[src/rtl/icap_word_serializer_pkg.sv]
// rtl/icap_word_serializer_pkg.sv - shared state encoding and ICAP constants for the word serializer
package icap_pkg;

   localparam int ICAP_WORD_W = 32;

   localparam logic CSIB_ENABLE  = 1'b0;
   localparam logic CSIB_DISABLE = 1'b1;

   typedef enum logic [1:0] {
      IDLE = 2'd0,
      READ = 2'd1,
      LOAD = 2'd2,
      SEND = 2'd3
   } state_t;

endpackage

[src/rtl/icap_word_serializer_if.sv]
// rtl/icap_word_serializer_if.sv - FIFO-side and ICAP-side signal bundle of the word serializer
interface icap_word_serializer_if
   import icap_pkg::*;
#(
   parameter int DATA_SIZE = 256
);

   logic                   enable;
   logic                   abort;
   logic                   fifo_empty;
   logic                   fifo_rd_en;
   logic [DATA_SIZE-1:0]   fifo_data;
   logic [ICAP_WORD_W-1:0] icap_data;
   logic                   icap_csib;
   logic                   icap_rdwrb;
   logic                   busy;
   logic [31:0]            words_sent;

   // master is the serializer itself, slave is the surrounding FIFO/ICAP environment
   modport master (
      input  enable, abort, fifo_empty, fifo_data,
      output fifo_rd_en, icap_data, icap_csib, icap_rdwrb, busy, words_sent
   );

   modport slave (
      output enable, abort, fifo_empty, fifo_data,
      input  fifo_rd_en, icap_data, icap_csib, icap_rdwrb, busy, words_sent
   );

endinterface

[src/rtl/icap_word_serializer_bitswap.sv]
// rtl/icap_word_serializer_bitswap.sv - byte-wise bit reversal of one 32-bit ICAP word
module icap_bitswap
   import icap_pkg::*;
(
   input  logic [ICAP_WORD_W-1:0] word,
   output logic [ICAP_WORD_W-1:0] swapped
);

   for (genvar b = 0; b < ICAP_WORD_W / 8; b++) begin : g_byte
      for (genvar k = 0; k < 8; k++) begin : g_bit
         assign swapped[8*b + k] = word[8*b + 7 - k];
      end
   end

endmodule

[src/rtl/icap_word_serializer.sv]
// rtl/icap_word_serializer.sv - splits wide FIFO words into 32-bit ICAP writes; ICAP_BITSWAP_EN reverses bits per byte
module icap_word_serializer
   import icap_pkg::*;
#(
   parameter int DATA_SIZE = 256
) (
   input  logic                  clock,
   input  logic                  reset,
   icap_word_serializer_if.master bus
);

   localparam int WORD_COUNT = DATA_SIZE / ICAP_WORD_W;
   localparam int IDX_W      = (WORD_COUNT > 1) ? $clog2(WORD_COUNT) : 1;
   localparam logic [IDX_W-1:0] LAST_IDX = IDX_W'(WORD_COUNT - 1);

   state_t                 state;
   state_t                 state_next;
   logic [IDX_W-1:0]       idx;
   logic [IDX_W-1:0]       idx_next;
   logic                   rd_en;
   logic                   last_word;
   logic [DATA_SIZE-1:0]   holding;
   logic [DATA_SIZE-1:0]   source;
   logic [ICAP_WORD_W-1:0] word_sel;
   logic [ICAP_WORD_W-1:0] word_out;
   logic [ICAP_WORD_W-1:0] data_q;
   logic                   csib_q;
   logic [31:0]            words_sent_q;

   assign last_word = (idx == LAST_IDX);

   always_ff @(posedge clock) begin
      if (reset) begin
         state <= IDLE;
      end else begin
         state <= state_next;
      end
   end

   always_comb begin
      state_next = state;
      idx_next   = idx;
      rd_en      = 1'b0;
      case (state)
         IDLE: begin
            if (bus.enable && !bus.fifo_empty) begin
               state_next = READ;
            end
         end
         READ: begin
            rd_en      = 1'b1;
            state_next = LOAD;
         end
         LOAD: begin
            idx_next   = '0;
            state_next = SEND;
         end
         SEND: begin
            if (!last_word) begin
               idx_next = idx + IDX_W'(1);
            end else if (bus.enable && !bus.fifo_empty) begin
               // back-to-back refill: the read overlaps the last word, costing one csib bubble
               rd_en      = 1'b1;
               state_next = LOAD;
            end else begin
               state_next = IDLE;
            end
         end
         default: state_next = IDLE;
      endcase
      if (bus.abort) begin
         state_next = IDLE;
         idx_next   = '0;
         rd_en      = 1'b0;
      end
   end

   // Output registers are loaded from the upcoming word so csib is low exactly while state is SEND;
   // when entering from LOAD the word comes straight from the FIFO because holding is loading on the same edge.
   assign source   = (state == LOAD) ? bus.fifo_data : holding;
   assign word_sel = ICAP_WORD_W'(source >> {idx_next, 5'd0});

`ifdef ICAP_BITSWAP_EN
   icap_bitswap u_bitswap (
      .word    (word_sel),
      .swapped (word_out)
   );
`else
   assign word_out = word_sel;
`endif

   always_ff @(posedge clock) begin
      if (reset) begin
         holding      <= '0;
         idx          <= '0;
         data_q       <= '0;
         csib_q       <= CSIB_DISABLE;
         words_sent_q <= '0;
      end else begin
         idx <= idx_next;
         if (bus.abort) begin
            holding <= '0;
         end else if (state == LOAD) begin
            holding <= bus.fifo_data;
         end
         if (state_next == SEND) begin
            csib_q <= CSIB_ENABLE;
            data_q <= word_out;
         end else begin
            csib_q <= CSIB_DISABLE;
         end
         if (csib_q == CSIB_ENABLE) begin
            words_sent_q <= words_sent_q + 32'd1;
         end
      end
   end

   assign bus.fifo_rd_en = rd_en && !reset;
   assign bus.icap_data  = data_q;
   assign bus.icap_csib  = csib_q;
   assign bus.icap_rdwrb = 1'b0;
   assign bus.busy       = (state != IDLE);
   assign bus.words_sent = words_sent_q;

endmodule

[src/flat_wrapper.sv]
// flat-port wrapper written by rule: the top's interface ports become plain ports
module icap_word_serializer_flat import icap_pkg::*;
#(
   parameter int DATA_SIZE = 256
)
  (clock, reset, bus_enable, bus_abort, bus_fifo_empty, bus_fifo_data, bus_fifo_rd_en, bus_icap_data, bus_icap_csib, bus_icap_rdwrb, bus_busy, bus_words_sent);
  icap_word_serializer_if #(.DATA_SIZE(DATA_SIZE)) bus_i ();
  input  logic clock;
  input  logic reset;
  input wire logic [$bits(bus_i.enable)-1:0] bus_enable;
  input wire logic [$bits(bus_i.abort)-1:0] bus_abort;
  input wire logic [$bits(bus_i.fifo_empty)-1:0] bus_fifo_empty;
  input wire logic [$bits(bus_i.fifo_data)-1:0] bus_fifo_data;
  output wire logic [$bits(bus_i.fifo_rd_en)-1:0] bus_fifo_rd_en;
  output wire logic [$bits(bus_i.icap_data)-1:0] bus_icap_data;
  output wire logic [$bits(bus_i.icap_csib)-1:0] bus_icap_csib;
  output wire logic [$bits(bus_i.icap_rdwrb)-1:0] bus_icap_rdwrb;
  output wire logic [$bits(bus_i.busy)-1:0] bus_busy;
  output wire logic [$bits(bus_i.words_sent)-1:0] bus_words_sent;
  assign bus_i.enable = bus_enable;
  assign bus_i.abort = bus_abort;
  assign bus_i.fifo_empty = bus_fifo_empty;
  assign bus_i.fifo_data = bus_fifo_data;
  assign bus_fifo_rd_en = bus_i.fifo_rd_en;
  assign bus_icap_data = bus_i.icap_data;
  assign bus_icap_csib = bus_i.icap_csib;
  assign bus_icap_rdwrb = bus_i.icap_rdwrb;
  assign bus_busy = bus_i.busy;
  assign bus_words_sent = bus_i.words_sent;
  icap_word_serializer #(.DATA_SIZE(DATA_SIZE)) u_core (.clock(clock), .reset(reset), .bus(bus_i));
endmodule
[config.mk]
export PLATFORM = ihp-sg13g2
export DESIGN_NAME = icap_word_serializer_flat
export DESIGN_NICKNAME = d
export VERILOG_FILES = /design/src/rtl/icap_word_serializer_pkg.sv /design/src/rtl/icap_word_serializer_if.sv /design/src/rtl/icap_word_serializer_bitswap.sv /design/src/rtl/icap_word_serializer.sv /design/src/flat_wrapper.sv
export SDC_FILE = /design/constraint.sdc
export NUM_CORES = 1
export LEC_CHECK = 0
export BUFFER_PORTS_ARGS = -buffer_cell sg13g2_buf_2
export CORE_ASPECT_RATIO = 1.1
export CORE_MARGIN = 25
export CORE_UTILIZATION = 32
export DETAILED_ROUTE_END_ITERATION = 12
export PLACE_DENSITY = 0.49
export SETUP_SLACK_MARGIN = 0.5
export SYNTH_ARGS = -nofsm -noshare
export SYNTH_HDL_FRONTEND = slang
export SYNTH_SLANG_ARGS = --single-unit
[constraint.sdc]
create_clock -name clock -period 2.51 [get_ports clock]
set_input_delay 0.1255 -clock clock [delete_from_list [all_inputs] [get_ports clock]]
set_output_delay 0.1255 -clock clock [all_outputs]
set_load 0.01 [all_outputs]
==> reports/metrics.cfg, run 1 <==
[synth]
synth_seq_area_share_pct=49.2
synth-seq-cells=326
synth-xor-area-share_pct=1.43
yosys_warnings=1
synth_compound_area_share_pct=14.6
syn_inst=2160
synthSimpleGateAreaFrac_pct=23.8
synth_cell_types=38
synthMuxAreaShare_pct=1.79
synthesis.area_um2=32500
synth_comb_area_leader=simple AND/OR/NAND/NOR gates
synth.avg_cell_area_um2=15.0

[layout]
fill_cells=6112
n_antenna_cell=0
final_net_count=3378
syn2layout_area_growth_pct=33.5
final_common_cell=nand2_1
mostFrequentLayoutCells=nand2_1 (528), buf_2 (348), a21oi_1 (334), dfrbpq_1 (326), tiehi (326)
drive_gt1_share_pct=14.2

[clocking]
clock_path_buffers=3
h-tree-depth=3
cts_tree=built
clk_latency_ps=290
numCtsBuffers=50
root_buffer=buf_16
cts_sinks=326
cts.clk_slew.worst_paths_ps=20

[critical_path]
reg2regPathDepth=10
critPathKind=flip-flop to flip-flop
r2r-end=u_core.bus.icap_data[14]$_SDFFE_PP0P_
start_kind=flip-flop
crit_arrival_ps=2080
end_kind=flip-flop
critPathRequiredTime_ps=2670
cp_max_fo=8
r2r_setup_slack_ps=600
r2r-start=u_core.idx[2]$_SDFF_PP0_

[die]
die_y_um=384
taps=0
coreArea_um2=99600
io_pins=329
fp.dieW_um=354
start_util_pct=32.6
row_count=87
die_area_um2=136000

[route]
metal4_length_um=2130
maxUsedRoutingLayer=Metal4
ant_nets=0
viasPerCell=5.51
metal2Wirelength_um=42600
first_pass_iters=4
drtIter0Drc=801
routedWlPerCell_um=30.6
vias=17200
drc=0
dr_wl_metal3_um=50800
wirelength_um=95600

[grt]
grt_remaining_overflow=0
grt.total_usage_pct=8.96
grt_max_degree=9
antenna_found_initial=0
grt_pass1_wl_um=138000
grt_pass1_vias=18100

[power]
p_leak_nw=3740
finalPower_w=0.0127
power_density_nw_per_um2=294
ir_drop_mv=7.05

[place]
dpl.hpwl_um=78800
routabilityCongestion=0.560
io_buffers=327

[timing]
final.setup_skew_ps=4.19
finalCritPeriodShare_pct=76.3
maxSlewViolCount=0
worst_pin_slew_ps=398
fin_crit_ps=1910
setup_viol=0
rsz0062_at_grt=yes
fmax_mhz=522
hold_viol_final=0
worst_slew_margin_rel_pct=84.1
drv_fanout=0
tns_ps=0

[worst_hold_path]
worstHoldStart=bus_fifo_data[121]
hold_class=input pin to flip-flop
min_to=u_core.holding[121]$_SDFF_PP0_
hold_depth=3

[outcome]
status=finished clean

[job]
cap_violations=0

per-stage QoR:
| stage | hold WS [ps] | area (um2) | std cells | setup slack (ps) | utilization (%) |
|---|---|---|---|---|---|
| after floorplan | 229 | 34800 | 2485 | 1260 | - |
| after global placement | 286 | 37400 | 2863 | 487 | 37.5 |
| after detailed placement | 290 | 37400 | 2863 | 432 | 37.5 |
| after CTS | 0.164 | 43200 | 3117 | 523 | 43.3 |
| after global routing | 1.42 | 43300 | 3123 | 423 | 43.5 |
| final | 38.3 | 43300 | 3123 | 595 | 43.5 |
critical path, stage by stage, from the launching register on:
cell and delay [ps]:
dfrbpq_1 270, nor2b_2 240, buf_1 170, buf_1 200, buf_1 210, buf_1 190
nand2b_1 80, a22oi_1 90, nor4_1 60, nor3_1 200, nor3_1 70
synth_stat cells (all sizes together):
| master | count | area share, % |
|---|---|---|
| a21o | 1 | 0.039 |
| a21oi | 336 | 9.4 |
| a221oi | 34 | 1.5 |
| a22oi | 65 | 2.2 |
| and2 | 5 | 0.14 |
| and3 | 22 | 0.86 |
| and4 | 1 | 0.045 |
| buf | 191 | 6.8 |
| dfrbpq | 326 | 49 |
| inv | 139 | 2.3 |
| mux2 | 32 | 1.8 |
| nand2 | 530 | 12 |
| nand2b | 55 | 1.5 |
| nand3 | 8 | 0.22 |
| nand3b | 1 | 0.039 |
| nand4 | 5 | 0.17 |
| nor2 | 181 | 4.1 |
| nor2b | 6 | 0.17 |
| nor3 | 59 | 1.7 |
| nor4 | 53 | 2.0 |
| o21ai | 53 | 1.5 |
| or2 | 6 | 0.17 |
| or3 | 8 | 0.31 |
| or4 | 9 | 0.40 |
| tiehi | 1 | 0.022 |
| tielo | 1 | 0.022 |
| xnor2 | 21 | 0.94 |
| xor2 | 11 | 0.49 |
cells by family after synthesis:
kind of cell	after synthesis
AND/OR/NAND/NOR	949
AO/OA/AOI/OAI	489
buffers and inverters	330
flip-flops	326
XOR/XNOR	32
multiplexers	32
other	2
registers in the layout, summed over array words and instances (netlist names):
| signal | count |
|---|---|
| u_core.idx | 3 |
| u_core.state | 2 |
| u_core.bus.words_sent | 32 |
| u_core.bus.icap_data | 32 |
| u_core.bus.icap_csib | 1 |
| u_core.holding | 256 |
how the worst max path moves through the flow:
| stage | startpoint | to | slack [ps] | cells past startpoint |
|---|---|---|---|---|
| 2_1_floorplan | u_core.bus.words_sent[16]$_SDFFE_PP0N_ | u_core.bus.words_sent[28]$_SDFFE_PP0N_ | 1260 | 8 |
| 3_3_place_gp | u_core.state[0]$_SDFF_PP0_ | u_core.bus.icap_data[16]$_SDFFE_PP0P_ | 490 | 10 |
| 3_5_place_dp | u_core.state[0]$_SDFF_PP0_ | u_core.bus.icap_data[16]$_SDFFE_PP0P_ | 430 | 10 |
| 4_1_cts | u_core.state[0]$_SDFF_PP0_ | u_core.bus.icap_data[17]$_SDFFE_PP0P_ | 520 | 10 |
| 5_1_grt | u_core.idx[2]$_SDFF_PP0_ | u_core.bus.icap_data[14]$_SDFFE_PP0P_ | 420 | 10 |
| 6_report | u_core.idx[2]$_SDFF_PP0_ | u_core.bus.icap_data[14]$_SDFFE_PP0P_ | 600 | 10 |
timing repair:
action	4_1_cts	5_1_grt
setup endpoints to repair	6	61
pin swaps	0	3
gates resized for setup	3	21
hold buffers	194	0
setup buffers	2	6
hold endpoints to repair	194	0
layer usage:
metal | up-vias | track usage [%]
Metal3 | 328 | 17.0
Metal5 | - | 0
Metal1 | 9024 | -
Metal2 | 7851 | 18.8
Metal4 | 0 | 0.0308
where the power goes:
group	total [W]	switching [W]	internal [W]
combinational	0.000652	0.000319	0.000333
clock	0.00501	0.00170	0.00330
sequential	0.00707	0.00000978	0.00706
total	0.0127	0.00203	0.0107
cell type report:
type	instances	area (um2)	share of cell area [%]
clock buffer	57	2590	5.97
timing repair buffer	771	8030	18.5
tie	327	2370	5.48
multi-input combinational	1502	13600	31.4
clock inverter	1	7.26	0.0167
inverter	139	758	1.75
sequential	326	16000	36.8
(Power assumes the default switching activity.)
==> inputs of run 2 (changes only) <==
- clock period: 2.51 -> 1.8 ns (I/O delays scaled with it)
==> reports/metrics.cfg, run 2 (synthesis gave the netlist of run 1 again) <==
[critical_path]
end_kind=flip-flop  ; unchanged
reg2regPathDepth=11  ; was 10
cp_max_fo=7  ; was 8
critPathKind=flip-flop to flip-flop  ; unchanged
critical_path.endpoint=u_core.bus.icap_data[31]$_SDFFE_PP0P_  ; was u_core.bus.icap_data[14]$_SDFFE_PP0P_
max_stage_delay_ps=200  ; was 270 ps
r2r-start=u_core.state[1]$_SDFF_PP0_  ; was u_core.idx[2]$_SDFF_PP0_
r2r-end=u_core.bus.icap_data[31]$_SDFFE_PP0P_  ; was u_core.bus.icap_data[14]$_SDFFE_PP0P_
r2r_setup_slack_ps=300  ; was 600 ps
startpoint=u_core.state[1]$_SDFF_PP0_  ; was u_core.idx[2]$_SDFF_PP0_
worstPathCellList=buf_8 -> buf_1 -> nand2b_2 -> a22oi_1 -> buf_2 -> buf_2 -> buf_8 -> nor2_1 -> nor4_2 -> a21oi_1 -> a221oi_1  ; was nor2b_2 -> buf_1 -> buf_1 -> buf_1 -> buf_1 -> nand2b_1 -> a22oi_1 -> nor4_1 -> nor3_1 -> nor3_1
critPathRequiredTime_ps=1940  ; was 2670 ps
critPathSlowestCell=dfrbpq_2  ; was dfrbpq_1
start_kind=flip-flop  ; unchanged
crit_arrival_ps=1640  ; was 2080 ps

[timing]
fin_ws_ps=299  ; was 595 ps
setup_viol=0  ; unchanged
rsz0062_at_grt=yes  ; unchanged
fmax_mhz=666  ; was 522 MHz
final.setup_skew_ps=7.31  ; was 4.19 ps
maxSlewViolCount=0  ; unchanged
fin_crit_ps=1500  ; was 1910 ps
hold_ws_ps=40.9  ; was 38.3 ps
hold_viol_final=0  ; unchanged
finalCritPeriodShare_pct=83.4  ; was 76.3%
worst_slew_margin_rel_pct=88.4  ; was 84.1%
drv_fanout=0  ; unchanged
worst_pin_slew_ps=291  ; was 398 ps

[layout]
final_common_cell=nand2_1  ; unchanged
syn2layout_area_growth_pct=48.1  ; was 33.5%
mostFrequentLayoutCells=nand2_1 (513), buf_2 (383), tiehi (326), a21oi_1 (325), dfrbpq_1 (311)  ; was nand2_1 (528), buf_2 (348), a21oi_1 (334), dfrbpq_1 (326), tiehi (326)
finalNonFillerCells=3297  ; was 3123
drive_gt1_share_pct=22.1  ; was 14.2%
top_register=u_core.holding  ; unchanged
n_antenna_cell=0  ; unchanged
final_net_count=3552  ; was 3378
largest_reg_flops=256  ; unchanged
utilization_pct=48.3  ; was 43.5%

[grt]
antenna_found_initial=0  ; unchanged
grt_pass1_wl_um=146000  ; was 138000 um
grt.total_usage_pct=9.49  ; was 8.96%
grt_remaining_overflow=0  ; unchanged
grt_pass1_vias=19000  ; was 18100
grt_max_degree=9  ; unchanged

[clocking]
cts.clk_slew.worst_paths_ps=30  ; was 20 ps
cts_sinks=326  ; unchanged
clock_path_buffers=3  ; unchanged
numCtsBuffers=50  ; unchanged
root_buffer=buf_16  ; unchanged
h-tree-depth=3  ; unchanged
clk_latency_ps=290  ; about the same
cts_tree=built  ; unchanged

[die]
coreArea_um2=99600  ; unchanged
row_count=87  ; unchanged
io_pins=329  ; unchanged
start_util_pct=32.6  ; unchanged
taps=0  ; unchanged
fp.dieW_um=354  ; unchanged
die_y_um=384  ; unchanged
die_area_um2=136000  ; unchanged

[place]
io_buffers=327  ; unchanged
dpl_worst_slack_ps=-79.4  ; was 432 ps
routabilityCongestion=0.558  ; was 0.560
place_inst=2915  ; was 2863
dpl.hpwl_um=81600  ; was 78800 um

[route]
drc=0  ; unchanged
first_pass_iters=5  ; was 4
vias=17900  ; was 17200
ant_nets=0  ; unchanged
viasPerCell=5.42  ; was 5.51
drtIter0Drc=758  ; was 801
routedWlPerCell_um=31.1  ; was 30.6 um
wirelength_um=102000  ; was 95600 um

[job]
cap_violations=0  ; unchanged

[worst_hold_path]
hold_depth=3  ; unchanged
hold_class=input pin to flip-flop  ; unchanged

[power]
power_density_nw_per_um2=373  ; was 294 nW/um2
finalPower_w=0.0180  ; was 0.0127 W
p_leak_nw=3560  ; was 3740 nW
ir_drop_mv=9.55  ; was 7.05 mV

[outcome]
status=finished clean  ; unchanged

[run 2: changes by cell type in the layout (fill, tap and decap cells not counted), sizes merged]
cell | before | now
buf | 634 | 755
dlygate4sd3 | 194 | 247
[run 2: area by class of cell]
cell class | instances | area [um2]
flip-flops and latches | 326 | 16000
fillers | 5801 | 51500
multi-input cells | 1502 | 14300
clock buffers | 57 | 2590
clock inverters | 1 | 7.26
repair buffers | 945 | 12000
tie cells | 327 | 2370
inverters | 139 | 758
[run 2: worst max-delay path: cells and delay by family, from the launching register on]
kind                   cells  cell delay, ps
DFF                        1             200
buffers and inverters      5             470
AOI/OAI and AO/OA          3             400
and+or+nand+nor            3             280
[run 2: through the flow]
step	instance area [um2]	TNS, ps
floorplan	34800	0
global placement	38000	-63.5
detailed placement	38000	-79.4
CTS	46600	0
global route	48100	0
finish	48100	0
[run 2: worst min path at each step]
| stage | from | slack, ps | to |
|---|---|---|---|
| 2_1_floorplan | bus_fifo_data[56] | 190 | u_core.holding[56]$_SDFF_PP0_ |
| 3_3_place_gp | bus_fifo_data[186] | 260 | u_core.holding[186]$_SDFF_PP0_ |
| 3_5_place_dp | bus_fifo_data[230] | 260 | u_core.holding[230]$_SDFF_PP0_ |
| 4_1_cts | bus_fifo_data[132] | 5 | u_core.holding[132]$_SDFF_PP0_ |
| 5_1_grt | bus_fifo_data[136] | 9 | u_core.holding[136]$_SDFF_PP0_ |
| 6_report | bus_fifo_data[133] | 40 | u_core.holding[133]$_SDFF_PP0_ |
[run 2: routing by layer]
layer	wire length (um)	track usage, %	vias up	share of wire, %
Metal2	48300	20.4	8177	47
Metal1	-	-	9391	-
Metal5	56	0	-	0.055
Metal3	52300	17.7	292	51
Metal4	1850	0.114	4	1.8
[run 2: what timing repair did]
item	in CTS	in global routing
setup endpoints to repair	276	174
pin swaps	83	87
hold buffers	243	4
resized for setup	296	151
hold endpoints to repair	243	4
setup buffers	29	48
[run 2: power breakdown]
| group | internal (W) | total (W) | switching [W] |
|---|---|---|---|
| registers | 0.00985 | 0.00987 | 0.0000147 |
| logic | 0.000589 | 0.00109 | 0.000505 |
| clock network | 0.00460 | 0.00699 | 0.00239 |
| total | 0.0150 | 0.0180 | 0.00291 |
==> inputs of run 3 (changes only) <==
- clock period: 1.8 -> 1.6 ns (I/O delays scaled with it)
==> reports/metrics.cfg, run 3 (synthesis gave the netlist of run 1 again) <==
[clocking]
cts_sinks=326  ; unchanged
cts.clk_slew.worst_paths_ps=30  ; about the same
root_buffer=buf_16  ; unchanged
h-tree-depth=3  ; unchanged
cts_tree=built  ; unchanged
clock_path_buffers=3  ; unchanged
clk_latency_ps=290  ; about the same
numCtsBuffers=50  ; unchanged

[die]
io_pins=329  ; unchanged
die_area_um2=136000  ; unchanged
coreArea_um2=99600  ; unchanged
row_count=87  ; unchanged
die_y_um=384  ; unchanged
taps=0  ; unchanged
start_util_pct=32.6  ; unchanged
fp.dieW_um=354  ; unchanged

[worst_hold_path]
hold_class=input pin to flip-flop  ; unchanged

[critical_path]
critPathTopFamily=buffers and inverters  ; unchanged
start_kind=flip-flop  ; unchanged
worstPathCellList=and2_1 -> a221oi_1 -> buf_1 -> buf_1 -> and2_2 -> buf_8 -> buf_2 -> nor4_1 -> nor3_1 -> buf_2 -> nor3_1  ; was buf_8 -> buf_1 -> nand2b_2 -> a22oi_1 -> buf_2 -> buf_2 -> buf_8 -> nor2_1 -> nor4_2 -> a21oi_1 -> a221oi_1
max_stage_delay_ps=240  ; was 200 ps
end_kind=flip-flop  ; unchanged
crit_arrival_ps=1690  ; was 1640 ps
critPathSlowestCell=a221oi_1  ; was dfrbpq_2
critPathRequiredTime_ps=1760  ; was 1940 ps
crit_buf_inv=5  ; unchanged
cp_max_fo=6  ; was 7
critPathKind=flip-flop to flip-flop  ; unchanged

[grt]
grt_remaining_overflow=0  ; unchanged
antenna_found_initial=0  ; unchanged
grt_pass1_vias=19000  ; about the same
grt_max_degree=9  ; unchanged
grt.total_usage_pct=9.53  ; was 9.49%
grt_pass1_wl_um=147000  ; was 146000 um

[job]
cap_violations=0  ; unchanged

[place]
dpl.hpwl_um=81700  ; was 81600 um
dpl_worst_slack_ps=-183  ; was -79.4 ps
routabilityCongestion=0.552  ; was 0.558
io_buffers=327  ; unchanged

[route]
first_pass_iters=7  ; was 5
ant_nets=0  ; unchanged
wirelength_um=103000  ; was 102000 um
metal2Wirelength_um=47000  ; was 48300 um
viasPerCell=5.35  ; was 5.42
drc=0  ; unchanged
vias=18000  ; was 17900
drtIter0Drc=860  ; was 758
dr_wl_metal3_um=53500  ; was 52300 um
metal4_length_um=2120  ; was 1850 um
routedWlPerCell_um=30.6  ; was 31.1 um

[layout]
syn2layout_area_growth_pct=52.2  ; was 48.1%
mostFrequentLayoutCells=nand2_1 (469), buf_2 (409), tiehi (326), dfrbpq_1 (311), a21oi_1 (295)  ; was nand2_1 (513), buf_2 (383), tiehi (326), a21oi_1 (325), dfrbpq_1 (311)
drive_gt1_share_pct=25.0  ; was 22.1%
top_register=u_core.holding  ; unchanged
largest_reg_flops=256  ; unchanged
final_net_count=3611  ; was 3552
n_antenna_cell=0  ; unchanged
final_common_cell=nand2_1  ; unchanged

[timing]
fin_ws_ps=68.8  ; was 299 ps
setup_viol=0  ; unchanged
fmax_mhz=653  ; was 666 MHz
hold_viol_final=0  ; unchanged
rsz0062_at_grt=yes  ; unchanged
fin_crit_ps=1530  ; was 1500 ps
final.setup_skew_ps=4.98  ; was 7.31 ps
hold_ws_ps=52.1  ; was 40.9 ps
maxSlewViolCount=0  ; unchanged
worst_pin_slew_ps=352  ; was 291 ps
worst_slew_margin_rel_pct=86.0  ; was 88.4%
finalCritPeriodShare_pct=95.7  ; was 83.4%
drv_fanout=0  ; unchanged

[power]
ir_drop_mv=24.7  ; was 9.55 mV
p_leak_nw=3480  ; was 3560 nW
power_density_nw_per_um2=409  ; was 373 nW/um2

[outcome]
status=finished clean  ; unchanged

## run 3: changes by cell type in the layout (fill, tap and decap cells not counted), sizes merged
cell and change:
buf +52, dlygate4sd3 +7
## run 3: tightest hold or removal path, cell delays in order
cell and delay [ps]:
buf_2 60, nand2_2 40, buf_2 70, a21oi_2 50
## run 3: cell type report
class | instances | area, um2
Inverter | 139 | 758
Sequential cell | 326 | 16000
Clock inverter | 1 | 7.26
Timing Repair Buffer | 1004 | 13000
Clock buffer | 57 | 2590
Fill cell | 5801 | 50200
Multi-Input combinational cell | 1502 | 14600
Tie cell | 327 | 2370
## run 3: layer usage
layer | global-route usage (%) | vias up | part of all wire, %
Metal5 | 0 | - | 0.011
Metal4 | 0.0185 | 2 | 2.1
Metal3 | 17.9 | 284 | 52
Metal2 | 20.3 | 8168 | 46
Metal1 | - | 9514 | -
## run 3: path summary, 6_finish.rpt
| check | from | endpoint | slack [ps] | cells after the start |
|---|---|---|---|---|
| worst max register to register | u_core.state[1]$_SDFF_PP0_ | u_core.bus.icap_data[12]$_SDFFE_PP0P_ | 70 | 11 |
| worst min-delay path | bus_fifo_data[2] | u_core.holding[2]$_SDFF_PP0_ | 50 | 4 |
| worst min register to register | u_core.holding[131]$_SDFF_PP0_ | u_core.holding[131]$_SDFF_PP0_ | 290 | 2 |
| worst max-delay path | u_core.state[1]$_SDFF_PP0_ | u_core.bus.icap_data[12]$_SDFFE_PP0P_ | 70 | 11 |
## run 3: per-stage QoR
stage / util [%] / area (um2) / total power (W) / instances / TNS, ps
2_1_floorplan: - / 35500 / 0.0115 / 2485 / 0
3_3_place_gp: 38.9 / 38700 / 0.0119 / 2948 / -1280
3_5_place_dp: 38.9 / 38700 / 0.0120 / 2949 / -1730
4_1_cts: 47.9 / 47700 / 0.0202 / 3313 / 0
5_1_grt: 49.6 / 49400 / 0.0207 / 3356 / -12.9
6_report: 49.6 / 49400 / 0.0202 / 3356 / 0
## run 3: report_power, final
group          switching (W)  internal, W  total [W]
combinational       0.000575     0.000695    0.00127
clock                0.00266      0.00518    0.00784
sequential         0.0000164       0.0111     0.0111
## run 3: timing repair
item / in CTS / in global routing
setup buffers: 53 / 42
hold endpoints to repair: 253 / 1
endpoints found under the setup margin: 307 / 278
hold buffers: 253 / 1
gates resized for setup: 303 / 181
pin swaps: 72 / 98
